[src/rtl/booth_mul_core.sv]
// booth_mul_core: sequential signed Booth multiplier.
// Default build uses radix-2 Booth recoding (WIDTH RUN cycles).
// Defining BOOTH_MUL_RADIX4_EN selects radix-4 (modified Booth) recoding,
// which needs ceil(WIDTH/2) RUN cycles; results and interface are identical.
// m carries the low 2*WIDTH-1 bits of the exact product, ov flags the case
// where the product does not fit in that width.
module booth_mul_core #(
    parameter int WIDTH = 6
) (
    input  logic                 clk,
    input  logic                 rst,
    input  logic                 start,
    input  logic [WIDTH-1:0]     A,
    input  logic [WIDTH-1:0]     B,
    output logic [2*WIDTH-2:0]   m,
    output logic                 ov,
    output logic                 busy,
    output logic                 done
);

`ifdef BOOTH_MUL_RADIX4_EN
    // Multiplier sign-extended to an even width so it splits into bit pairs;
    // accumulator has room for +/-2A.
    localparam int QW    = WIDTH + (WIDTH % 2);
    localparam int AW    = WIDTH + 2;
    localparam int STEPS = QW / 2;
`else
    // One multiplier bit per step; one guard bit so -(most negative A) fits.
    localparam int QW    = WIDTH;
    localparam int AW    = WIDTH + 1;
    localparam int STEPS = WIDTH;
`endif
    localparam int RW = AW + QW + 1;
    localparam int CW = $clog2(STEPS + 1);

    typedef enum logic [1:0] {
        S_IDLE = 2'd0,
        S_RUN  = 2'd1,
        S_DONE = 2'd2
    } state_t;

    state_t                 state_q, state_d;
    logic [AW-1:0]          acc_q, acc_d;
    logic [QW-1:0]          q_q, q_d;
    logic                   qm1_q, qm1_d;
    logic [WIDTH-1:0]       mcand_q, mcand_d;
    logic [CW-1:0]          cnt_q, cnt_d;
    logic [2*WIDTH-2:0]     m_q, m_d;
    logic                   ov_q, ov_d;
    logic                   busy_q, busy_d;
    logic                   done_q, done_d;

    logic [AW-1:0]          a_ext_s;
    logic [AW-1:0]          a_dbl_s;
    logic [QW-1:0]          b_ext_s;
    logic [AW-1:0]          sum_s;
    logic [RW-1:0]          pre_shift_s;
    logic [RW-1:0]          post_shift_s;
    logic [AW+QW-1:0]       full_prod_s;
    logic                   prod_unused_s;

    // Sign extension of the operands and the combined acc/Q product view.
    assign a_ext_s       = AW'($signed(mcand_q));
    assign a_dbl_s       = {a_ext_s[AW-2:0], 1'b0};
    assign b_ext_s       = QW'($signed(B));
    assign full_prod_s   = {acc_q, q_q};
    assign prod_unused_s = ^full_prod_s[AW+QW-1:2*WIDTH-1];

    // One Booth recoding step: add the selected multiple of A, then shift right arithmetically.
    always_comb begin
        sum_s = acc_q;
`ifdef BOOTH_MUL_RADIX4_EN
        case ({q_q[1:0], qm1_q})
            3'b001, 3'b010: sum_s = acc_q + a_ext_s;
            3'b011:         sum_s = acc_q + a_dbl_s;
            3'b100:         sum_s = acc_q - a_dbl_s;
            3'b101, 3'b110: sum_s = acc_q - a_ext_s;
            default:        sum_s = acc_q;
        endcase
        pre_shift_s  = {sum_s, q_q, qm1_q};
        post_shift_s = {{2{pre_shift_s[RW-1]}}, pre_shift_s[RW-1:2]};
`else
        case ({q_q[0], qm1_q})
            2'b01:   sum_s = acc_q + a_ext_s;
            2'b10:   sum_s = acc_q - a_ext_s;
            default: sum_s = acc_q;
        endcase
        pre_shift_s  = {sum_s, q_q, qm1_q};
        post_shift_s = {pre_shift_s[RW-1], pre_shift_s[RW-1:1]};
`endif
    end

    // Next-state and datapath update for the IDLE/RUN/DONE sequence.
    always_comb begin
        state_d = state_q;
        acc_d   = acc_q;
        q_d     = q_q;
        qm1_d   = qm1_q;
        mcand_d = mcand_q;
        cnt_d   = cnt_q;
        m_d     = m_q;
        ov_d    = ov_q;
        busy_d  = busy_q;
        done_d  = 1'b0;
        case (state_q)
            S_IDLE: begin
                if (start) begin
                    mcand_d = A;
                    q_d     = b_ext_s;
                    qm1_d   = 1'b0;
                    acc_d   = '0;
                    cnt_d   = '0;
                    busy_d  = 1'b1;
                    state_d = S_RUN;
                end else begin
                    state_d = S_IDLE;
                end
            end
            S_RUN: begin
                {acc_d, q_d, qm1_d} = post_shift_s;
                cnt_d = cnt_q + CW'(1);
                if (cnt_q == CW'(STEPS - 1)) begin
                    state_d = S_DONE;
                end else begin
                    state_d = S_RUN;
                end
            end
            S_DONE: begin
                m_d     = full_prod_s[2*WIDTH-2:0];
                ov_d    = full_prod_s[2*WIDTH-1] ^ full_prod_s[2*WIDTH-2];
                done_d  = 1'b1;
                busy_d  = 1'b0;
                state_d = S_IDLE;
            end
            default: begin
                busy_d  = 1'b0;
                state_d = S_IDLE;
            end
        endcase
    end

    // State and output registers; reset clears everything and aborts any operation.
    always_ff @(posedge clk) begin
        if (rst) begin
            state_q <= S_IDLE;
            acc_q   <= '0;
            q_q     <= '0;
            qm1_q   <= 1'b0;
            mcand_q <= '0;
            cnt_q   <= '0;
            m_q     <= '0;
            ov_q    <= 1'b0;
            busy_q  <= 1'b0;
            done_q  <= 1'b0;
        end else begin
            state_q <= state_d;
            acc_q   <= acc_d;
            q_q     <= q_d;
            qm1_q   <= qm1_d;
            mcand_q <= mcand_d;
            cnt_q   <= cnt_d;
            m_q     <= m_d;
            ov_q    <= ov_d;
            busy_q  <= busy_d;
            done_q  <= done_d;
        end
    end

    assign m    = m_q;
    assign ov   = ov_q;
    assign busy = busy_q;
    assign done = done_q;

endmodule

[config.mk]
export PLATFORM = ihp-sg13g2
export DESIGN_NAME = booth_mul_core
export DESIGN_NICKNAME = d
export VERILOG_FILES = /design/src/rtl/booth_mul_core.sv
export SDC_FILE = /design/constraint.sdc
export NUM_CORES = 1
export LEC_CHECK = 0
export CAP_MARGIN = 0
export CELL_PAD_IN_SITES_DETAIL_PLACEMENT = 1
export CELL_PAD_IN_SITES_GLOBAL_PLACEMENT = 2
export CORE_UTILIZATION = 30
export DETAILED_ROUTE_END_ITERATION = 16
export DONT_BUFFER_PORTS = 1
export PLACE_DENSITY_LB_ADDON = 0.08
export SETUP_SLACK_MARGIN = 0.15
export SYNTH_ARGS = -nofsm -noshare
export SYNTH_HDL_FRONTEND = slang
export SYNTH_SLANG_ARGS = --single-unit
[constraint.sdc]
create_clock -name clk -period 2.85 [get_ports clk]
set_input_delay 0.57 -clock clk [delete_from_list [all_inputs] [get_ports clk]]
set_output_delay 0.57 -clock clk [all_outputs]
set_load 0.1 [all_outputs]
[ihp-sg13g2_excerpts/config.mk]
# From ihp-sg13g2/config.mk (excerpt)
# A value set with ?= is a default, which the design's own settings replace.
export DONT_USE_CELLS += \
sg13g2_lgcp_1 \
sg13g2_sighold \
sg13g2_slgcp_1 \
sg13g2_dfrbp_2
export IO_PLACER_V ?= Metal2
export IO_PLACER_H ?= Metal3
export CORE_MARGIN ?= 17.5
export PLACE_DENSITY ?= 0.65
export MIN_ROUTING_LAYER    ?= Metal2
export MAX_ROUTING_LAYER    ?= Metal5
[ihp-sg13g2_excerpts/tech.lef]
# From ihp-sg13g2/lef/sg13g2_tech.lef (excerpt)
LAYER Metal2
  TYPE ROUTING ;
  DIRECTION VERTICAL ;
  PITCH 0.48 ;
  WIDTH 0.20 ;
END Metal2
LAYER Metal3
  TYPE ROUTING ;
  DIRECTION HORIZONTAL ;
  PITCH 0.42 ;
  WIDTH 0.20 ;
END Metal3
LAYER Metal4
  TYPE ROUTING ;
  DIRECTION VERTICAL ;
  PITCH 0.48 ;
  WIDTH 0.20 ;
END Metal4
LAYER Metal5
  TYPE ROUTING ;
  DIRECTION HORIZONTAL ;
  PITCH 0.42 ;
  WIDTH 0.20 ;
END Metal5
# From ihp-sg13g2/lef/sg13g2_stdcell.lef (excerpt)
SITE CoreSite
  CLASS CORE ;
  SIZE 0.48 BY 3.78 ;
END CoreSite
[ihp-sg13g2_excerpts/setRC.tcl]
# From ihp-sg13g2/setRC.tcl (excerpt)
# Resistance in kohm and capacitance in pF, per um of wire. Final timing uses extracted values instead.
set_layer_rc -layer Metal2 -resistance 2.53519E-03 -capacitance 1.69121E-04
set_layer_rc -layer Metal3 -resistance 1.54329E-03 -capacitance 1.82832E-04
set_layer_rc -layer Metal4 -resistance 6.31424E-04 -capacitance 1.66454E-04
set_layer_rc -layer Metal5 -resistance 6.84051E-04 -capacitance 8.57431E-05
set_wire_rc -signal -resistance 2.07259E-03 -capacitance 1.73072E-04
set_wire_rc -clock -resistance 2.48603E-03 -capacitance 1.44812E-04
[ihp-sg13g2_excerpts/cells.lib]
/* Parts of the Liberty data used for synthesis and timing (excerpt, values as in the source). It
   holds, for a selection of cell families, the type with the most total area after synthesis of run
   1. Some cells of the worst setup path after synthesis of run 1 are included. Some of that path's
   arcs have their delay table, with only the index points near the path's slews and loads. Of an
   arc's conditions, only those that set its delay on the path are kept. Further tables are
   examples, with their first few index points only. Other cells, attributes and tables are omitted.
   */
/* ihp-sg13g2/lib/sg13g2_stdcell_typ_1p20V_25C.lib */
library (sg13g2_stdcell_typ_1p20V_25C) {
  delay_model : table_lookup;
  capacitive_load_unit (1,pf);
  leakage_power_unit : "1pW";
  time_unit : "1ns";
  voltage_unit : "1V";
  nom_temperature : 25;
  nom_voltage : 1.2;
  operating_conditions (sg13g2_stdcell_typ_1p20V_25C) {
    process : 1;
    temperature : 25;
    voltage : 1.2;
  }
  lu_table_template (TIMING_DELAY_7x7ds1) {
    variable_1 : input_net_transition;
    variable_2 : total_output_net_capacitance;
  }
  power_lut_template (passive_POWER_7x1ds1) {
    variable_1 : input_transition_time;
  }
  cell (sg13g2_a21oi_1) {
    area : 9.072;
    cell_leakage_power : 114.477;
    pin (Y) {
      direction : "output";
      function : "!((A1*A2)+B1)";
    }
    pin (A1) {
      direction : "input";
      capacitance : 0.00301392;
    }
    pin (A2) {
      direction : "input";
      capacitance : 0.00304949;
    }
    pin (B1) {
      direction : "input";
      capacitance : 0.00287829;
    }
  }
  cell (sg13g2_a21oi_2) {
    area : 14.5152;
    pin (Y) {
      direction : "output";
      function : "!((A1*A2)+B1)";
      timing () {
        related_pin : "A1";
        timing_sense : negative_unate;
        timing_type : combinational;
        cell_rise (TIMING_DELAY_7x7ds1) {
          index_1 ("0.0186, 0.0966");
          index_2 ("0.001, 0.0468");
          values ( \
            "0.0426892, 0.17852", \
            "0.0672979, 0.210893" \
          );
        }
      }
    }
    pin (A1) {
      direction : "input";
      capacitance : 0.00581304;
    }
    pin (A2) {
      direction : "input";
      capacitance : 0.00608028;
    }
    pin (B1) {
      direction : "input";
      capacitance : 0.00564011;
    }
  }
  cell (sg13g2_buf_8) {
    area : 23.5872;
    pin (X) {
      direction : "output";
      function : "A";
      timing () {
        related_pin : "A";
        timing_sense : positive_unate;
        timing_type : combinational;
        cell_rise (TIMING_DELAY_7x7ds1) {
          index_1 ("0.0186, 0.0966");
          index_2 ("0.001, 0.1872, 0.312");
          values ( \
            "0.0558704, 0.128711, 0.172578", \
            "0.0936785, 0.167695, 0.211413" \
          );
        }
      }
    }
    pin (A) {
      direction : "input";
      capacitance : 0.00856578;
    }
  }
  cell (sg13g2_dfrbpq_1) {
    area : 48.9888;
    cell_leakage_power : 510.516;
    pin (Q) {
      direction : "output";
      function : "IQ";
      timing () {
        related_pin : "CLK";
        timing_sense : non_unate;
        timing_type : rising_edge;
        cell_rise (TIMING_DELAY_7x7ds1) {
          index_1 ("0.0186, 0.0966");
          index_2 ("0.001, 0.0234");
          values ( \
            "0.156312, 0.221556", \
            "0.193883, 0.259702" \
          );
        }
      }
    }
    pin (CLK) {
      direction : "input";
      capacitance : 0.00276968;
      internal_power () {
        rise_power (passive_POWER_7x1ds1) {
          index_1 ("0.0186, 0.0966");
          values ( \
            "0.0110468, 0.0106605" \
          );
        }
      }
    }
    pin (D) {
      direction : "input";
      capacitance : 0.00141962;
    }
    pin (RESET_B) {
      direction : "input";
      capacitance : 0.00508666;
    }
    ff (IQ,IQN) {
      clear : "RESET_B'";
      clocked_on : "CLK";
      next_state : "D";
    }
  }
  cell (sg13g2_nand2_1) {
    area : 7.2576;
    cell_leakage_power : 81.2456;
    pin (Y) {
      direction : "output";
      function : "!(A*B)";
    }
    pin (A) {
      direction : "input";
      capacitance : 0.00288593;
    }
    pin (B) {
      direction : "input";
      capacitance : 0.00297812;
    }
  }
  cell (sg13g2_o21ai_1) {
    area : 9.072;
    cell_leakage_power : 126.64;
    pin (Y) {
      direction : "output";
      function : "!((A1+A2)*B1)";
      timing () {
        related_pin : "A1";
        timing_sense : negative_unate;
        timing_type : combinational;
        cell_fall (TIMING_DELAY_7x7ds1) {
          index_1 ("0.0186, 0.0966");
          index_2 ("0.001, 0.0234, 0.039");
          values ( \
            "0.0463427, 0.141384, 0.206096", \
            "0.0732122, 0.176555, 0.241735" \
          );
        }
      }
    }
    pin (A1) {
      direction : "input";
      capacitance : 0.00337155;
    }
    pin (A2) {
      direction : "input";
      capacitance : 0.0033406;
    }
    pin (B1) {
      direction : "input";
      capacitance : 0.00320963;
    }
  }
  cell (sg13g2_xor2_1) {
    area : 14.5152;
    pin (X) {
      direction : "output";
      function : "(A^B)";
      timing () {
        related_pin : "A";
        timing_sense : positive_unate;
        timing_type : combinational;
        when : "!B";
        cell_rise (TIMING_DELAY_7x7ds1) {
          index_1 ("0.174, 0.3294");
          index_2 ("0.001, 0.0234, 0.039");
          values ( \
            "0.133612, 0.266107, 0.356604", \
            "0.170334, 0.302101, 0.392365" \
          );
        }
      }
    }
    pin (A) {
      direction : "input";
      capacitance : 0.00574527;
    }
    pin (B) {
      direction : "input";
      capacitance : 0.00513561;
    }
  }
}
# The excerpt's cells in the synthesized netlist of run 1
# synth_cells_by_type
cell_type,count,total_area_um2
dfrbpq_1,38,1861.6
nand2_1,57,413.7
a21oi_1,29,263.1
o21ai_1,27,244.9
xor2_1,5,72.6
buf_8,2,47.2
a21oi_2,1,14.5
other types (26),126,1235.3
all cells,285,4152.8

# Worst setup path after synthesis of run 1, arc by arc
# OpenSTA, ideal clock, no wires.
# synth_launch
path_kind,reg2reg
launch_clk_at_ns,0.0000
# synth_path_arcs
cell_type,arc,edges,in_slew_ns,fanout,load_pF,cell_delay_ns,out_arrival_ns
dfrbpq_1,CLK -> Q,rise -> rise,0.0000,6,0.0204,0.2036,0.2036
nor2b_2,B_N -> Y,rise -> rise,0.0914,2,0.0113,0.1445,0.3481
buf_8,A -> X,rise -> rise,0.0687,10,0.0336,0.0931,0.4412
o21ai_1,A1 -> Y,rise -> fall,0.0323,3,0.0112,0.0952,0.5364
a21oi_2,A1 -> Y,fall -> rise,0.0851,4,0.0123,0.0989,0.6353
nor2b_1,A -> Y,rise -> fall,0.0834,1,0.0029,0.0457,0.6810
a221oi_1,B1 -> Y,fall -> rise,0.0295,4,0.0147,0.2223,0.9033
xor2_1,A -> X,rise -> rise,0.2510,1,0.0051,0.1760,1.0792
mux2_1,S -> X,rise -> fall,0.0916,1,0.0022,0.1734,1.2527
nand2b_1,A_N -> Y,fall -> fall,0.0336,1,0.0014,0.0707,1.3234
# synth_capture
t_arrival_ns,1.3234
required_ns,2.7289
slack_ns,1.4056

==> metrics.md, run 1 <==
| Metric | Value |
|---|---|
| Clock root cell | buf_4 |
| Crit Path Class | flip-flop to flip-flop |
| Largest net degree at the start of global routing | 42 |
| Critical path capture point type | flip-flop |
| CTS tree | built |
| Sequential area share after synthesis | 0.448 |
| Dpl hpwl | 6240 µm |
| Resized cells post-CTS | 0 |
| Synthesized instance count | 285 |
| Overall Power | 1.16 mW |
| RSZ-0062 raised after global routing | no |
| I/O pin total | 29 |
| CTS sink cnt | 38 |
| Clock Skews | 0.00556 ns |
| Layout area overhead | 8.34% |
| FMAX | 0.564 GHz |
| Core ar. | 13,300 µm² |
| Pleak | 527 nW |
| CTS hold repair buffers | 0 |
| Post-CTS setup buffers | 0 |
| Outcome | finished clean |
| Setup violators final | 0 |
| Setup_tns | 0 ns |
| Number of buffers added on ports | 0 |
| Ant. Diodes | 0 |
| First-pass GRT wire length | 13,600 µm |
| Cell taking the most area after synthesis | dfrbpq_1 |
| CP Launch Point | q_q[0] |
| CTS clk-pin slew, worst paths | 0.04 ns |
| Share of the synthesized area in the top cell type | 0.448 |
| Worst Path Required | 2.96 ns |
| Max VDD drop | 0.00429 V |
| Flop and latch count out of synthesis | 38 |
| Max-fanout violation count | 0 |
| Starting Density | 0.313 |
| Hold Vio Cnt, Final | 0 |
| Drt pass-1 iters | 4 |
| CP Data Arrival Time | 1.88 ns |
| DR iter-0 viols | 79 |
| Reg2reg setup slack | 1.08 ns |
| Number of global-route vias before repair | 2,117 |
| Max clock buf depth | 2 |
| CP Max Fanout | 8 |
| Worst-Margin Slew | 0.464 ns |
| Power Density | 258 nW/µm² |
| Die Y | 153 µm |
| Post-Layout Cell Count | 331 |
| Vias per cell | 5.95 |
| Tcrit/Tclk final | 0.622 |
| WL/cell | 25.3 µm |
| Max_slew headroom | 0.815 |
| Die area | 23,300 µm² |
| Crit path to | acc_q[3] |
| Cell area after synthesis | 4150 µm² |
| Total congestion overflow | 0 |
| Initial antenna violation count | 0 |
| Total Routing Usage GR | 0.0519 |
| Placed instance count | 320 |
| Chip Width | 153 µm |
| Share of cells above drive strength 1 | 0.0423 |
| Period minus WS final | 1.77 ns |
| Row cnt | 30 |
| CTS Buf Count | 9 |
| Hold Crit Class | flip-flop to flip-flop |
| Worst-Skew Late Latency | 0.23 ns |
| R2R Path End | acc_q[3] |
| Total Nets Final | 346 |
| Yosys Warn Count | 1 |
| Post-DRT Antenna Nets | 0 |
| Post-Synthesis Mean Instance Area | 14.6 µm² |
| Detailed Route WL | 8360 µm |
| Pins over their slew limit | 0 |
| Via count | 1,968 |
| MaxCap Viol Count | 0 |
| Number of remaining DRC errors | 0 |
| H-tree levels | 3 |
| Top cells by area, synth | dfrbpq_1, nand2_1, a21oi_1 |
| RR Startpoint | q_q[0] |
| Worst reg-to-reg path cell count | 9 |
| Startpoint types | flip-flop |
| Routability congestion estimate | 0.467 |
| Well tap count | 0 |
| Post-synth cell types | 33 |
==> Yosys cell counts <==
library cell,number
nand2b_2,1
nand2b_1,8
buf_1,12
inv_1,10
a221oi_1,9
buf_2,1
nor3_1,11
tiehi,1
and3_1,2
nand3b_1,1
nand2_1,57
a21oi_2,1
dfrbpq_1,38
mux2_1,3
nor2_2,1
xnor2_1,6
a21o_1,3
or2_2,1
buf_4,2
nand3_1,4
o21ai_1,27
xor2_1,5
nor2_1,22
nor4_1,5
or2_1,2
a22oi_1,9
nor2b_2,1
or3_1,2
or4_1,1
and2_1,2
a21oi_1,29
nor2b_1,6
buf_8,2
==> per-stage QoR <==
step / util / hold WS, ns / worst slack [ns] / instance area [µm²]
after CTS: 0.339 / 0.295 / 1.07 / 4500
final: 0.339 / 0.294 / 1.08 / 4500
after global placement: 0.328 / 0.276 / 1.16 / 4360
after detailed placement: 0.328 / 0.282 / 1.08 / 4360
after global routing: 0.339 / 0.315 / 0.893 / 4500
after floorplan: - / 0.273 / 1.41 / 4420
==> cell usage in the layout (no fill, tap or decap), types with 11 or more instances in the layout <==
cell type and count:
nand2_1 57, inv_1 12, tiehi 38, o21ai_1 27
dfrbpq_1 38, nor3_1 11, buf_1 15, nor2_1 22
a21oi_1 29
==> cells by family after synthesis <==
family / after synthesis / share of synthesized area
compound gates: 78 / 0.190
xor+xnor: 11 / 0.0384
buf+inv: 27 / 0.0546
flops: 38 / 0.448
mux: 3 / 0.0131
other cells: 1 / 0.00175
simple gates: 127 / 0.254
==> report_power, final <==
group / internal, mW / total (mW) / switching (mW)
clock network: 0.118 / 0.250 / 0.132
logic: 0.0575 / 0.146 / 0.0884
registers: 0.744 / 0.763 / 0.0191
==> layout make-up <==
cell class / instances / area (µm²)
clock inverters: 2 / 10.9
fillers: 1009 / 8780
clock buffers: 9 / 131
inverters: 10 / 54.4
multi-input cells: 219 / 2060
flip-flops and latches: 38 / 1860
repair buffers: 15 / 109
tie cells: 38 / 276
==> flip-flops by register name, summed over array words and instances (netlist names) <==
register	count
done	1
mcand_q	6
qm1_q	1
state_q	2
cnt_q	3
m	11
ov	1
q_q	6
busy	1
acc_q	6
==> routing by layer <==
layer	up-vias	GRT usage	wire, µm
Metal1	1060	-	-
Metal2	900	0.130	4510
Metal3	8	0.0830	3830
Metal4	0	0	18
Metal5	-	0	0
==> critical path, stage by stage, from the launching register on <==
cell and delay [ns]:
dfrbpq_1 0.24, nor2b_2 0.17, buf_1 0.18, o21ai_1 0.15, a21oi_2 0.13, nor2b_1 0.06
a221oi_1 0.28, xor2_1 0.20, mux2_1 0.18, nand2b_1 0.07
==> worst min-delay path by stage <==
stage	startpoint	endpoint	slack (ns)	cells past startpoint
5_1_grt	q_q[2]	m[2]	0.32	2
3_3_place_gp	q_q[2]	m[2]	0.28	2
4_1_cts	q_q[2]	m[2]	0.30	2
2_1_floorplan	q_q[1]	m[1]	0.27	2
6_report	q_q[2]	m[2]	0.29	2
3_5_place_dp	q_q[2]	m[2]	0.28	2
(Power assumes the default switching activity.)
==> run 2, diff against run 1 <==
clock period = 1.6 ns   (was 2.85 ns; I/O delays follow)
==> run 2 against run 1 <==
First-iteration DRC count decreased by 10%. Worst hold slack got worse by 0.15 ns. Critical path depth increased by 1. Sequential share of layout area decreased by 1.8 points. Largest power group unchanged. Cell count increased by 7.3%. Combinational power increased by 110%.
==> metrics.md, run 2 (same netlist as run 1, synthesis figures left out) <==
| Metric | Value |
|---|---|
| Total Nets Final | 370 |
| CTS sink cnt | 38 |
| Routability congestion estimate | 0.469 |
| Starting Density | 0.313 |
| Core ar. | 13,300 µm² |
| Most frequent cells in the layout | nand2_1, tiehi, dfrbpq_1 |
| I/O pin total | 29 |
| Max_slew headroom | 0.825 |
| Crit Path Class | flip-flop to flip-flop |
| CP Max Fanout | 5 |
| Startpoint types | flip-flop |
| First-pass GRT wire length | 13,700 µm |
| Number of buffers added on ports | 0 |
| CTS tree | built |
| Dpl hpwl | 6360 µm |
| Outcome | finished clean |
| Hold Crit Class | input pin to flip-flop |
| MaxCap Viol Count | 0 |
| Total Routing Usage GR | 0.0516 |
| Largest net degree at the start of global routing | 42 |
| Pins over their slew limit | 0 |
| Period minus WS final | 1.41 ns |
| Setup violators final | 0 |
| Tcrit/Tclk final | 0.879 |
| Worst-Skew Late Latency | 0.23 ns |
| Via count | 2,056 |
| Delay-heaviest family, CP | compound AO/OA/AOI/OAI gates |
| Buf/Inv on CP | 2 |
| RSZ-0062 raised after global routing | yes |
| Total congestion overflow | 0 |
| Setup_tns | 0 ns |
| Ant. Diodes | 0 |
| Reg2reg setup slack | 0.19 ns |
| Pleak | 515 nW |
| FMAX | 0.711 GHz |
| Max-fanout violation count | 0 |
| Dpl cell area | 4410 µm² |
| WL/cell | 24.1 µm |
| Die area | 23,300 µm² |
| CTS hold repair buffers | 0 |
| Share of cells above drive strength 1 | 0.0761 |
| Final instance area | 4720 µm² |
| Final worst slack | 0.193 ns |
| Vias per cell | 5.79 |
| Drt pass-1 iters | 4 |
| H-tree levels | 3 |
| Row cnt | 30 |
| Max clock buf depth | 2 |
| Chip Width | 153 µm |
| Highest-delay cell along the critical path | dfrbpq_2 |
| Place WS | 0.0275 ns |
| Clock Skews | 0.00907 ns |
| Worst Path Required | 1.70 ns |
| Initial antenna violation count | 0 |
| Detailed Route WL | 8560 µm |
| Power Density | 446 nW/µm² |
| Layout area overhead | 13.6% |
| Peak per-stage delay on the critical path | 0.21 ns |
| Critical path capture point type | flip-flop |
| Commonest non-fill, non-tap cell in the layout | nand2_1 |
| Well tap count | 0 |
| Max VDD drop | 0.00293 V |
| Worst-Margin Slew | 0.439 ns |
| Clock root cell | buf_4 |
| CTS Buf Count | 9 |
| Post-DRT Antenna Nets | 0 |
| Number of global-route vias before repair | 2,198 |
| Number of remaining DRC errors | 0 |
| DR iter-0 viols | 71 |
| Cell Chain, Critical Path | nor2b_2 > o21ai_1 > a21oi_2 > nor2b_1 > a221oi_1 > buf_2 > buf_1 > or2_2 > o21ai_1 > a221oi_1 |
| Hold Vio Cnt, Final | 0 |
| Max FFs per register | 11 |
| CTS clk-pin slew, worst paths | 0.05 ns |
| Die Y | 153 µm |
| Hold_ws | 0.143 ns |
| CP Data Arrival Time | 1.50 ns |
==> run 2: layer usage <==
metal | GRT usage | vias up | wire length (µm)
Metal2 | 0.124 | 925 | 4480
Metal5 | 0 | - | 0
Metal4 | 0 | 0 | 118
Metal3 | 0.0868 | 18 | 3960
Metal1 | - | 1113 | -
==> run 2: path summary, 6_finish.rpt <==
check        cells past startpoint    from        to
max                             10  q_q[0]  acc_q[4]
min                              1     rst  acc_q[0]
max reg2reg                     10  q_q[0]  acc_q[4]
min reg2reg                      2  q_q[2]      m[2]
==> run 2: power by group <==
group | switching (mW) | internal [mW]
clock | 0.235 | 0.210
sequential | 0.0302 | 1.33
combinational | 0.174 | 0.129
total | 0.440 | 1.67
==> run 2: timing repair <==
| action | in CTS | in global routing |
|---|---|---|
| resized for setup | 2 | 7 |
| endpoints found under the hold margin | 0 | 0 |
| pin swaps | 1 | 9 |
| setup endpoints to repair | 4 | 6 |
| cloned | 0 | 0 |
| setup buffers | 3 | 16 |
==> run 2: stage by stage <==
step | power [mW] | cells | util
global route | 2.21 | 355 | 0.355
global placement | 1.65 | 325 | 0.332
detailed placement | 1.65 | 325 | 0.332
CTS | 2.11 | 339 | 0.345
finish | 2.11 | 355 | 0.355
floorplan | 1.59 | 322 | -
==> run 2: final cells by class <==
cell class                 count  area (µm²)
clock inverter                 2        10.9
timing repair buffer          39         307
multi-input combinational    219        2070
clock buffer                   9         131
fill                         990        8560
tie                           38         276
sequential                    38        1870
inverter                      10        56.2
==> run 3, diff against run 2 <==
clock period = 1.4 ns   (was 1.6 ns; I/O delays follow)
==> run 3 against run 2 <==
Die area unchanged. Utilization grew 1.5 points. Critical path type unchanged. Register-to-register slack lost 0.19 ns. Sequential share of layout area is 1.5 points lower. Sequential cell count did not move. Sequential power up 14%. Maximum frequency rose by 1.1%. Via count up 3.4%. Clock power grew 11%. Total power rose by 15%. Final area is 4.1% higher.
==> metrics.md, run 3 (same netlist as run 1, synthesis figures left out) <==
| Metric | Value |
|---|---|
| Tcrit/Tclk final | 0.994 |
| Clock Skews | 0.00790 ns |
| Final Util | 0.370 |
| Total congestion overflow | 0 |
| Max VDD drop | 0.00659 V |
| Vias per cell | 5.67 |
| Max clock buf depth | 2 |
| Largest net degree at the start of global routing | 42 |
| Max-fanout violation count | 0 |
| Ant. Diodes | 0 |
| Die Y | 153 µm |
| Setup violators final | 0 |
| Detailed Route WL | 8800 µm |
| Hold_ws | 0.102 ns |
| Share of cells above drive strength 1 | 0.125 |
| Max FFs per register | 11 |
| WL/cell | 23.5 µm |
| Reg area | 1870 µm² |
| Clk network pwr share | 0.206 |
| Commonest non-fill, non-tap cell in the layout | nand2_1 |
| Starting Density | 0.313 |
| Number of buffers added on ports | 0 |
| CTS Buf Count | 9 |
| Power Density | 492 nW/µm² |
| MaxCap Viol Count | 0 |
| Clock root cell | buf_4 |
| Place WS | -0.0254 ns |
| Total Nets Final | 390 |
| CTS sink cnt | 38 |
| Final worst slack | 0.00785 ns |
| CP Max Fanout | 4 |
| Layout area overhead | 18.3% |
| Dpl hpwl | 6610 µm |
| CTS clk-pin slew, worst paths | 0.04 ns |
| CTS hold repair buffers | 0 |
| First-pass GRT wire length | 14,100 µm |
| Gate power share | 0.152 |
| Total Routing Usage GR | 0.0535 |
| Critical path capture point type | flip-flop |
| Detail Route Metal3 WL | 3940 µm |
| Switch share | 0.206 |
| Die area | 23,300 µm² |
| Most frequent cells in the layout | nand2_1, buf_1, tiehi |
| Worst-Margin Slew | 0.433 ns |
| FILL cells | 1,006 |
| Multi-input gate area | 2100 µm² |
| CTS tree | built |
| Initial antenna violation count | 0 |
| Sequential fraction of design power | 0.642 |
| Number of remaining DRC errors | 0 |
| Internal power | 1.92 mW |
| I/O pin total | 29 |
| Chip Width | 153 µm |
| Drt pass-1 iters | 4 |
| Row cnt | 30 |
| RSZ-0062 raised after global routing | yes |
| FMAX | 0.718 GHz |
| Post-DRT Antenna Nets | 0 |
| Period minus WS final | 1.39 ns |
| Pleak | 502 nW |
| Sw power | 0.499 mW |
| Core ar. | 13,300 µm² |
| Max_slew headroom | 0.827 |
| Metal4 WL | 143 µm |
| Well tap count | 0 |
| Number of global-route vias before repair | 2,294 |
| Hold Crit Class | input pin to flip-flop |
| Worst-Skew Late Latency | 0.23 ns |
| Outcome | finished clean |
| Hold Vio Cnt, Final | 0 |
| Worst Path Required | 1.52 ns |
| CP Data Arrival Time | 1.51 ns |
| Via count | 2,126 |
| Routability congestion estimate | 0.467 |
| Crit Path Class | flip-flop to flip-flop |
| H-tree levels | 3 |
| DR iter-0 viols | 83 |
| WL Metal2 | 4720 µm |
| Pins over their slew limit | 0 |
| Startpoint types | flip-flop |
[run 3: cell count changes in the layout (fill, tap and decap cells not counted), sizes merged]
cell / change
buf: +20
[run 3: cell type report]
| class | count | area share |
|---|---|---|
| Clock buffer | 9 | 0.0266 |
| Clock inverter | 2 | 0.00222 |
| Inverter | 10 | 0.0126 |
| Multi-Input combinational cell | 219 | 0.427 |
| Sequential cell | 38 | 0.380 |
| Tie cell | 38 | 0.0561 |
| Timing Repair Buffer | 59 | 0.0949 |
[run 3: power groups by stage]
stage	Clock, mW	Sequential, mW	Combinational, mW
after floorplan	0	1.56	0.259
after global routing	0.578	1.55	0.414
after CTS	0.531	1.55	0.347
after global placement	0	1.57	0.338
after detailed placement	0	1.57	0.338
final	0.497	1.55	0.368
[run 3: repair_timing]
| action | CTS | global route |
|---|---|---|
| setup endpoints to repair | 4 | 10 |
| pin swaps | 7 | 14 |
| setup buffers | 4 | 7 |
| resized for setup | 5 | 17 |
[run 3: stage by stage]
stage / TNS, ns / power, mW / instance area [µm²] / cells
6_report: 0 / 2.42 / 4910 / 375
2_1_floorplan: -0.00881 / 1.82 / 4430 / 322
3_3_place_gp: 0 / 1.90 / 4620 / 353
5_1_grt: -0.246 / 2.54 / 4910 / 375
4_1_cts: -0.0119 / 2.43 / 4800 / 368
3_5_place_dp: -0.0469 / 1.90 / 4620 / 353
[run 3: critical path, stage by stage (launching register included)]
cell and delay (ns):
dfrbpq_2 0.19, nand2b_2 0.12, o21ai_1 0.06, xnor2_1 0.16
o21ai_1 0.12, a221oi_1 0.21, xor2_1 0.17, mux2_1 0.18
nand2b_1 0.07
[run 3: routing by layer]
metal / global-route usage / part of all wire / vias up
Metal1: - / - / 1150
Metal2: 0.135 / 0.54 / 958
Metal3: 0.0847 / 0.45 / 18
Metal4: 0 / 0.016 / 0
Metal5: 0 / 0 / -
[run 3: path summary, 6_finish.rpt]
kind | from | end | slack [ns] | depth (start not counted)
setup / recovery | qm1_q | acc_q[3] | 0.008 | 8
hold / removal | rst | m[9] | 0.10 | 1
setup reg to reg | qm1_q | acc_q[3] | 0.008 | 8
hold reg to reg | m[9] | m[9] | 0.29 | 2
